## src/rtl/seq_divider.sv

```systemverilog
// Iterative restoring divider, one quotient bit per clock, MSB first, start/busy/done handshake.
// Optional build macro DIVIDER_SIGNED_EN selects two's-complement operands and results.
module seq_divider #(
   parameter int WIDTH = 8
) (
   input  logic             clk,
   input  logic             reset,
   input  logic             start,
   input  logic [WIDTH-1:0] dividend,
   input  logic [WIDTH-1:0] divisor,
   output logic [WIDTH-1:0] quotient,
   output logic [WIDTH-1:0] remainder,
   output logic             busy,
   output logic             done,
   output logic             div_by_zero
);

   localparam logic [1:0] IDLE = 2'd0;
   localparam logic [1:0] RUN  = 2'd1;
   localparam logic [1:0] DONE = 2'd2;

   localparam int CW = (WIDTH > 2) ? $clog2(WIDTH) : 1;
   localparam logic [CW-1:0] LAST = CW'(WIDTH - 1);

   logic [1:0]       state;
   logic [CW-1:0]    cnt;
   logic [WIDTH-1:0] dvsr;
   logic [WIDTH-1:0] shq;      // dividend bits shift out the top, quotient bits shift in the bottom
   logic [WIDTH-1:0] prem;
   logic             dbz_pend;

   logic [WIDTH:0]   trial;
   logic [WIDTH-1:0] diff;
   logic             ge;
   logic [WIDTH-1:0] q_step;
   logic [WIDTH-1:0] r_step;
   logic [WIDTH-1:0] q_fin;
   logic [WIDTH-1:0] r_fin;
   logic [WIDTH-1:0] dvd_mag;
   logic [WIDTH-1:0] dvs_mag;

`ifdef DIVIDER_SIGNED_EN
   logic q_neg;
   logic r_neg;
`endif

   always_comb begin
      trial  = {prem, shq[WIDTH-1]};
      ge     = (trial >= {1'b0, dvsr});
      // remainder after a successful subtract is below the divisor, so WIDTH bits hold it exactly
      diff   = trial[WIDTH-1:0] - dvsr;
      q_step = {shq[WIDTH-2:0], ge};
      r_step = ge ? diff : trial[WIDTH-1:0];
`ifdef DIVIDER_SIGNED_EN
      q_fin   = q_neg ? (~q_step + 1'b1) : q_step;
      r_fin   = r_neg ? (~r_step + 1'b1) : r_step;
      dvd_mag = dividend[WIDTH-1] ? (~dividend + 1'b1) : dividend;
      dvs_mag = divisor[WIDTH-1]  ? (~divisor + 1'b1)  : divisor;
`else
      q_fin   = q_step;
      r_fin   = r_step;
      dvd_mag = dividend;
      dvs_mag = divisor;
`endif
   end

   always_ff @(posedge clk) begin
      if (reset) begin
         state       <= IDLE;
         cnt         <= '0;
         dvsr        <= '0;
         shq         <= '0;
         prem        <= '0;
         dbz_pend    <= 1'b0;
         quotient    <= '0;
         remainder   <= '0;
         busy        <= 1'b0;
         done        <= 1'b0;
         div_by_zero <= 1'b0;
`ifdef DIVIDER_SIGNED_EN
         q_neg       <= 1'b0;
         r_neg       <= 1'b0;
`endif
      end else begin
         done <= 1'b0;
         case (state)
            IDLE, DONE: begin
               if (state == DONE && dbz_pend) begin
                  // zero divisor: no iteration, raw dividend was parked in shq
                  quotient    <= '1;
                  remainder   <= shq;
                  div_by_zero <= 1'b1;
                  done        <= 1'b1;
                  busy        <= 1'b0;
                  dbz_pend    <= 1'b0;
               end else if (start) begin
                  dvsr        <= dvs_mag;
                  shq         <= (divisor == '0) ? dividend : dvd_mag;
                  prem        <= '0;
                  cnt         <= '0;
                  busy        <= 1'b1;
                  div_by_zero <= 1'b0;
                  dbz_pend    <= (divisor == '0);
                  state       <= (divisor == '0) ? DONE : RUN;
`ifdef DIVIDER_SIGNED_EN
                  q_neg       <= dividend[WIDTH-1] ^ divisor[WIDTH-1];
                  r_neg       <= dividend[WIDTH-1];
`endif
               end else begin
                  state <= IDLE;
               end
            end
            RUN: begin
               shq  <= q_step;
               prem <= r_step;
               cnt  <= cnt + 1'b1;
               if (cnt == LAST) begin
                  quotient  <= q_fin;
                  remainder <= r_fin;
                  done      <= 1'b1;
                  busy      <= 1'b0;
                  state     <= DONE;
               end
            end
            default: state <= IDLE;
         endcase
      end
   end

endmodule
```

## config.mk

```make
export PLATFORM = ihp-sg13g2
export DESIGN_NAME = seq_divider
export DESIGN_NICKNAME = d
export VERILOG_FILES = /design/src/rtl/seq_divider.sv
export SDC_FILE = /design/constraint.sdc
export NUM_CORES = 1
export LEC_CHECK = 0
export BUFFER_PORTS_ARGS = -buffer_cell sg13g2_buf_2
export CORE_AREA = 20 20 167 170
export CTS_CLUSTER_SIZE = 6
export DETAILED_ROUTE_END_ITERATION = 8
export DIE_AREA = 0 0 187 190
export PLACE_DENSITY = 0.46
export RECOVER_POWER = 100
export SKIP_CTS_REPAIR_TIMING = 1
export SLEW_MARGIN = 20
export SYNTH_ARGS = -nofsm -noshare
export SYNTH_HDL_FRONTEND = slang
export SYNTH_SLANG_ARGS = --single-unit
```

## constraint.sdc

```tcl
create_clock -name clk -period 1.4 [get_ports clk]
set_input_delay 0.14 -clock clk [delete_from_list [all_inputs] [get_ports clk]]
set_output_delay 0.14 -clock clk [all_outputs]
set_load 0.02 [all_outputs]
```

# --- Yosys cells after proc, flatten, opt, wreduce, memory -nomap -nowiden ---
# Cells that the tools add are included.
word_totals:
  regBits: 49
  word_cells: 67
  inputBits: 19
op_classes:
  eq_ne: 8
  order_cmp: 1
  n_bitwise: 1
  n_addsub: 2
  muxes: 32
  n_reduce_logical: 12
op_table:
  columns: ["operator", "count"]
  rows:
  - ["two-way mux 8 bit", 9]
  - ["case mux 8 bit (2 select lines)", 4]
  - ["AND reduction 3 bit", 4]
  - ["greater-or-equal comparator 9 x 8 -> 1 bit", 1]
  - ["two-way mux 1 bit", 9]
  - ["logical NOT 8 bit", 1]
  - ["two-way mux 2 bit", 4]
  - ["inequality test 2 bit (second input constant)", 4]
  - ["subtractor 8 bit", 1]
  - ["two-way mux 3 bit", 2]
  - ["case mux 3 bit (2 select lines)", 1]
  - ["case mux 1 bit (2 select lines)", 2]
  - ["case mux 2 bit (2 select lines)", 1]
  - ["AND reduction 2 bit", 2]
  - ["nonzero test 2 bit", 2]
  - ["adder 3 x 1 -> 3 bit (second input constant)", 1]
  - ["== test 3 bit (second input constant)", 1]
  - ["inequality test 3 bit (second input constant)", 1]
  - ["== test 2 x 1 -> 1 bit (second input constant)", 1]
  - ["== test 2 bit (second input constant)", 1]
  - ["logical NOT 2 bit", 1]
  - ["OR reduction 2 bit", 1]
  - ["logical AND 1 bit", 1]
  - ["NOT 1 bit", 1]

# --- Longest topological paths before layout ---
# Gate-level depths: netlist (run 1).
depth:
  ltp_word: 5
  mapped_depth: 9
  depth_no_buf: 7

# --- Worst setup path after synthesis (run 1) ---
# No wires, ideal clock.
synth_path:
  path_kind: "register to register"
  start: "register prem[2]"
  end: "register remainder[0]"
  period_less_slack_ns: 1.225
  required_ns: 1.270
  slack_ns: 0.175
  path_stages_with_launch: 9
  t_arrival_ns: 1.095
  cell_sequence: "dfrbpq_1 > nor2b_2 > nor2_1 > a221oi_1 > buf_2 > nand2b_2 > nand3_1 > xor2_1 > o21ai_1"
synth_via:
  elab_chain_cells: 4
synth_rtl:
  columns: ["item", "line_no", "source"]
  rows:
  - ["start, declared", "29", "logic [WIDTH-1:0] prem;"]
  - ["start signal, assigned", "115", "prem <= r_step;"]
  - ["greater-or-equal comparator 9 x 8 -> 1 bit", "49", "ge = (trial >= {1'b0, dvsr});"]
  - ["two-way mux 8 bit", "53", "r_step = ge ? diff : trial[WIDTH-1:0];"]
  - ["two-way mux 8 bit", "117", "if (cnt == LAST) begin"]
  - ["case mux 8 bit (2 select lines)", "86", "case (state)"]
  - ["end signal, assigned", "91", "remainder <= shq;"]
  - ["end signal, assigned", "119", "remainder <= r_fin;"]
  - ["end, declared", "12", "output logic [WIDTH-1:0] remainder,"]
# No other way between the ends. The select of a mux whose other input is x is not followed.
# A chain may end at the register's enable or synchronous reset.

# --- Worst setup path after layout (run 1) ---
layout_path:
  start: "register prem[3]"
  end: "register remainder[7]"
layout_via:
  elab_chain_cells: 4
  elab_cells_between_ends: 5
layout_rtl:
  columns: ["item", "line_no"]
  rows:
  - ["subtractor 8 bit or greater-or-equal comparator 9 x 8 -> 1 bit (tied branches)", "51, 49"]
  - ["two-way mux 8 bit (*)", "53"]
  - ["two-way mux 8 bit (*)", "117"]
  - ["case mux 8 bit (2 select lines) (*)", "86"]
# Every way passes the cells marked *; elsewhere a longest branch is shown, timed or not. The select of a mux whose other input is x is not followed.

==> impl_results.md, run 1 <==
* Status: completed
* Clk buf depth at 2
* Die W at ~190 um
* # DRC at 0
* Crit share post-route at 97.1%
* Slew headroom at between 80% and 90%
* Worst r2r src: prem[3]
* Diode count at 0
* Setup crit end kind: flip-flop
* Min Tclk post-route at roughly 1.4 ns
* Register-to-register path setup slack at 0.04 ns
* CP Max Fanout at 5
* Worst vdd ir at 4.06 mV
* Setup crit end: remainder[7]
* Vias at ~2,800
* Clock H-tree levels at 3
* Nets at between 500 and 600
* RePlAce Congestion at 0.508
* Tap Cells at 0
* Initial drt markers at 86
* Boundary Pins at 38
* Chip Height at 190 um
* Final clock skew at ~0.0043 ns
* Fraction of layout cells with a size suffix above 1 at 8.64%
* Slew Viols, Final at 0
* Synthesized flop and latch total at 49
* Xor-xnor portion of the synthesized cell area at 2.47%
* Largest family of logic cells by synthesized area: simple AND/OR/NAND/NOR gates
* Register area share after synthesis at 45.4%
* TritonRoute pass-1 iters at 4
* Slowest stage delay, CP at 0.22 ns
* Slew at the pin with the worst max-slew slack at around 0.29 ns
* Fill cells at 1,481
* First-pass GRT wire length at ~18 mm
* Post-Route WL at 11.9 mm
* Core Box Area at 21,000 um2
* PD cells at 508 nW/um2
* Reg clk slew, reported paths at 0.03 ns
* WL/cell at roughly 23 um
* R2R cell count at 7
* Largest cells by area after synthesis: dfrbpq_1 45%, a21oi_1 8.9%, nand2_1 7.6%, o21ai_1 7.0%, nor2_1 4.3%
* Synth-to-Final Area Change at 22.2%
* Max Freq at 0.735 GHz
* GRT Total Usage at 4.61%
* Number of global-route vias before repair at 2,891
* Post-synthesis compound-gate area fraction at 20.5%
* Crit Reg-Reg Endpoint: remainder[7]
* Dpl cells at 481
* Initial antenna violation count at 0
* Synth Cell Area at 5280 um2
* Top-area cell type share of the netlist area at 45.4%
* Later-pin clock latency in the skew report at roughly 0.18 ns
* Yosys warning total at 1
* CTS Sinks at a little under 50
* Hold Crit Depth at 3
* Non-filler cells, final at a little over 500
* RSZ-0062 raised after global routing: true
* Port bufs at 37
* Vias per cell at 5.52
* WS Path Type: reg -> reg
* TritonCTS clock tree: done
* Syn avg cell area at 14.2 um2
* Leakage at 0.921 uW
* Synth cell types at 31
* Setup TNS at 0 ns
* DRT antenna net count at 0
* Top cell type by total area after synthesis: dfrbpq_1
* Worst EP arrival at 1.41 ns
* Final setup fails at 0
* CP Launch Type: flip-flop
* Global route total overflow at 0
* TritonCTS buffer count at 9
* Commonest non-fill, non-tap cell in the layout: buf_1
* Required @ worst endpoint at ~1.5 ns
* Synth Instances at between 300 and 400
* Worst Setup SP: prem[3]
* Rows at 38
* Worst Hold Class: in -> reg
* Final hold violations at 0
* Max-fanout violation count at 0
* DP Wirelength at 9.54 mm
* Largest net degree at the start of global routing at 9
* Slowest CP cell: o21ai_1
* Simple-gate share of the synthesized area at between 20 and 30%
* Most used cell, CP: o21ai_1
* Root Buffer: buf_8
* Die footprint at 35,500 um2
* Starting Density at 25.1%
* Max Cap Viol at 0
* Mux contribution to synthesized area at 0.343%
* CP cell instances: nor2b_2 -> o21ai_1 -> o21ai_1 -> a221oi_1 -> nor4_2 -> nand4_1 -> a21oi_1
* Most frequent cells in the layout: 74 x buf_1, 54 x nand2_1, 51 x a21oi_1
## critical path, delay by kind of cell, from the launching register on
family          cells  cell delay [ns]
flops               1             0.19
compound gates      4             0.59
simple gates        3             0.46
## per-layer routing
metal	GRT usage [%]	routed length [um]	vias up
Metal5	0	0	-
Metal4	0.0621	242	0
Metal2	10.7	6000	1240
Metal1	-	-	1530
Metal3	7.95	5660	39
## how the worst min path moves through the flow
stage                           start     endpoint  slack, ns
final                      divisor[1]      dvsr[1]       0.14
after floorplan            divisor[0]      dvsr[0]       0.24
after CTS                  divisor[7]      dvsr[7]       0.13
after detailed placement  quotient[3]  quotient[3]       0.28
after global placement    quotient[3]  quotient[3]       0.28
after global routing       divisor[1]      dvsr[1]       0.12
## cells in the mapped netlist
cell type / number
a21o_1: 7
a21o_2: 1
a21oi_1: 52
a221oi_1: 7
a22oi_1: 3
and2_1: 5
and3_1: 2
and4_1: 3
buf_1: 14
buf_2: 4
buf_4: 2
dfrbpq_1: 49
inv_1: 22
mux2_1: 1
nand2_1: 55
nand2b_1: 14
nand2b_2: 1
nand3_1: 16
nand3b_1: 3
nand4_1: 5
nor2_1: 31
nor2b_1: 7
nor2b_2: 4
nor3_1: 4
nor4_1: 3
nor4_2: 1
o21ai_1: 41
or2_1: 4
tiehi: 1
xnor2_1: 4
xor2_1: 5
## per-stage QoR
| step | cell area (um2) | setup WS (ns) | power, uW | hold WS (ns) | util, % |
|---|---|---|---|---|---|
| 5_1_grt | 6460 | -0.0621 | 3430 | 0.123 | 30.7 |
| 3_5_place_dp | 6140 | 0.00234 | 2420 | 0.278 | 29.2 |
| 3_3_place_gp | 6140 | 0.0601 | 2420 | 0.278 | 29.2 |
| 2_1_floorplan | 5630 | 0.175 | 2280 | 0.242 | - |
| 6_report | 6460 | 0.0403 | 3280 | 0.143 | 30.7 |
| 4_1_cts | 6390 | -0.0130 | 3300 | 0.126 | 30.4 |
## power by group
group	total, uW	internal [uW]	switching, uW
Sequential	2000	1970	34.9
Clock	863	488	374
Combinational	412	163	248
## sequential cells by signal, summed over array words and instances, names as in the netlist
name         count
dvsr             8
prem             8
quotient         8
remainder        8
shq              8
cnt              3
state            2
busy             1
dbz_pend         1
div_by_zero      1
done             1
## cells by family (layout without fill, tap and decap cells)
group | after synthesis | in the layout
other | 1 | 49
flip-flops | 49 | 49
AND/OR/NAND/NOR | 158 | 158
XOR/XNOR | 9 | 9
buffers and inverters | 42 | 132
AO/OA/AOI/OAI | 111 | 111
multiplexers | 1 | 1
## final cells by class
class	count	area [um2]	area share, %
clock buffer	9	212	3.29
multi-input combinational	279	2610	40.4
tie	49	356	5.51
sequential	49	2410	37.3
inverter	22	120	1.85
timing repair buffer	94	719	11.1
clock inverter	7	38.1	0.590
Power figures use the tool's default switching activity.
==> run 2, diff against run 1 <==
--- a/config.mk
+++ b/config.mk
@@ -10,7 +10,7 @@
 export CTS_CLUSTER_SIZE = 6
 export DETAILED_ROUTE_END_ITERATION = 8
 export DIE_AREA = 0 0 187 190
-export PLACE_DENSITY = 0.46
+export PLACE_DENSITY = 0.38
 export RECOVER_POWER = 100
 export SKIP_CTS_REPAIR_TIMING = 1
 export SLEW_MARGIN = 20
==> run 2 against run 1 <==
Register-to-register slack hardly changed. Combinational power grew 1%. Final cell count down 1.2%. Fmax fell by 0.51%. Clock skew about the same. Hold slack got worse by 0.0040 ns. Critical path type unchanged. Largest cell class unchanged.
==> impl_results.md, run 2 (synthesis gave the netlist of run 1 again) <==
* Hold Crit Depth at 3 (unchanged)
* Root Buffer: buf_8
* PD cells at 515 nW/um2 (+1.4%)
* Synth-to-Final Area Change at 21.9%
* Register-to-register path setup slack at 0.03 ns (about the same)
* Fill cells at 1,496 (+1.0%)
* WS Path Type: reg -> reg
* Initial antenna violation count at 0 (unchanged)
* Number of global-route vias before repair at 2,997 (+3.7%)
* Slowest CP cell: dfrbpq_1
* Reg clk slew, reported paths at 0.03 ns (about the same)
* DP Wirelength at 9.83 mm (+3.1%)
* Worst vdd ir at 6.03 mV (+48%)
* Vias per cell at 5.44 (-1.5%)
* Boundary Pins at 38 (unchanged)
* Initial drt markers at 114 (+33%)
* Tap Cells at 0 (unchanged)
* Most frequent cells in the layout: 64 x buf_1, 55 x nand2_1, 50 x a21oi_1
* Slowest stage delay, CP at 0.19 ns (-0.03 ns)
* Setup TNS at 0 ns (unchanged)
* Final setup margin at 0.0333 ns (-0.00700 ns)
* # DRC at 0 (unchanged)
* Slew headroom at 87.0% (-1.6 points)
* Crit Reg-Reg Endpoint: remainder[3]
* Most used cell, CP: buf_1
* Setup crit end kind: flip-flop
* Min-delay src: divisor[2]
* Global route total overflow at 0 (unchanged)
* Diode count at 0 (unchanged)
* CP Launch Type: flip-flop
* Worst Hold Class: in -> reg
* Vias at 2,734 (-2.7%)
* First-pass GRT wire length at 19.4 mm (+6.0%)
* Final hold violations at 0 (unchanged)
* Fraction of layout cells with a size suffix above 1 at 9.15% (+0.50 points)
* Min Tclk post-route at 1.37 ns (+0.00700 ns)
* Crit share post-route at 97.6% (+0.50 points)
* Slew Viols, Final at 0 (unchanged)
* Multi-input combinational cell area at 2610 um2 (+0.21%)
* Final setup fails at 0 (unchanged)
* GRT Total Usage at 4.88% (+0.28 points)
* RePlAce Congestion at 0.490 (-3.6%)
* Leakage at 0.918 uW (-0.25%)
* Nets at 517 (-1.1%)
* Chip Height at 190 um (unchanged)
* WL/cell at 24.3 um (+3.8%)
* Register area at 2400 um2 (-0.15%)
* Clk buf depth at 2 (unchanged)
* Port bufs at 37 (unchanged)
* CTS Sinks at 49 (unchanged)
* Commonest non-fill, non-tap cell in the layout: buf_1
* Die footprint at 35,500 um2 (unchanged)
* Post-Route WL at 12.2 mm (+2.6%)
* Final clock skew at 0.00444 ns (+0.000126 ns)
* RSZ-0062 raised after global routing: true
* Core Box Area at 21,000 um2 (unchanged)
* TritonCTS clock tree: done
* Worst r2r src: prem[3]
* Max Cap Viol at 0 (unchanged)
* Status: completed
* R2R cell count at 10 (+3)
* CP Max Fanout at 6 (+1)
* Slew at the pin with the worst max-slew slack at 0.327 ns (+0.0406 ns)
* Rows at 38 (unchanged)
* Worst EP arrival at 1.42 ns (about the same)
* Required @ worst endpoint at 1.45 ns (about the same)
* Largest net degree at the start of global routing at 9 (unchanged)
* DRT antenna net count at 0 (unchanged)
* CP cell instances: nor2b_2 -> buf_1 -> nor2_1 -> a221oi_1 -> buf_2 -> nand2b_2 -> nand3_1 -> xor2_1 -> buf_1 -> o21ai_1
* Later-pin clock latency in the skew report at 0.18 ns (about the same)
* Max Freq at 0.732 GHz (-0.51%)
* TritonCTS buffer count at 9 (unchanged)
* TritonRoute pass-1 iters at 4 (unchanged)
* Max-fanout violation count at 0 (unchanged)
* Die W at 187 um (unchanged)
* Worst Hold End: dvsr[2]
* Pre-CTS setup slack at 0.00806 ns (+0.00572 ns)
* Starting Density at 25.1% (unchanged)
* Clock H-tree levels at 3 (unchanged)
run 2: metal layers:
layer   vias up  wire (um)  track usage, %
Metal5        -          0               0
Metal4        0         83               0
Metal2     1200       6400            11.3
Metal3       17       5730            8.48
Metal1     1517          -               -
run 2: metrics by stage:
stage | power, uW | util (%) | instances | area, um2 | hold WS [ns]
detailed placement | 2430 | 29.3 | 481 | 6160 | 0.278
global route | 3470 | 30.6 | 503 | 6440 | 0.119
finish | 3320 | 30.6 | 503 | 6440 | 0.139
floorplan | 2280 | - | 419 | 5630 | 0.242
global placement | 2430 | 29.3 | 481 | 6160 | 0.279
CTS | 3340 | 30.5 | 497 | 6410 | 0.123
run 2: worst max-delay path by stage:
stage,from,endpoint,slack (ns),cells after the start
after floorplan,prem[2],remainder[0],0.17,8
after global placement,dvsr[1],remainder[7],0.04,8
after detailed placement,dvsr[1],remainder[7],0.008,8
after CTS,dvsr[1],remainder[7],-0.003,8
after global routing,prem[3],remainder[7],-0.10,8
final,prem[3],remainder[3],0.03,10
run 2: final cells by class:
class / count / share of cell area (%)
multi-input cells: 279 / 40.6
flip-flops and latches: 49 / 37.3
repair buffers: 88 / 10.9
tie cells: 49 / 5.52
clock buffers: 9 / 3.29
inverters: 22 / 1.86
clock inverters: 7 / 0.591
run 2: critical path, delay by kind of cell (launching register included):
kind	cells	cell delay [ns]
AOI/OAI and AO/OA	2	0.21
and+or+nand+nor	4	0.39
buffers and inverters	3	0.33
xor gates and xnor gates	1	0.13
DFF	1	0.19
run 2: power by group:
group,switching [uW],internal (uW)
registers,34.6,1970
clock network,407,489
logic,249,170
total,690,2620
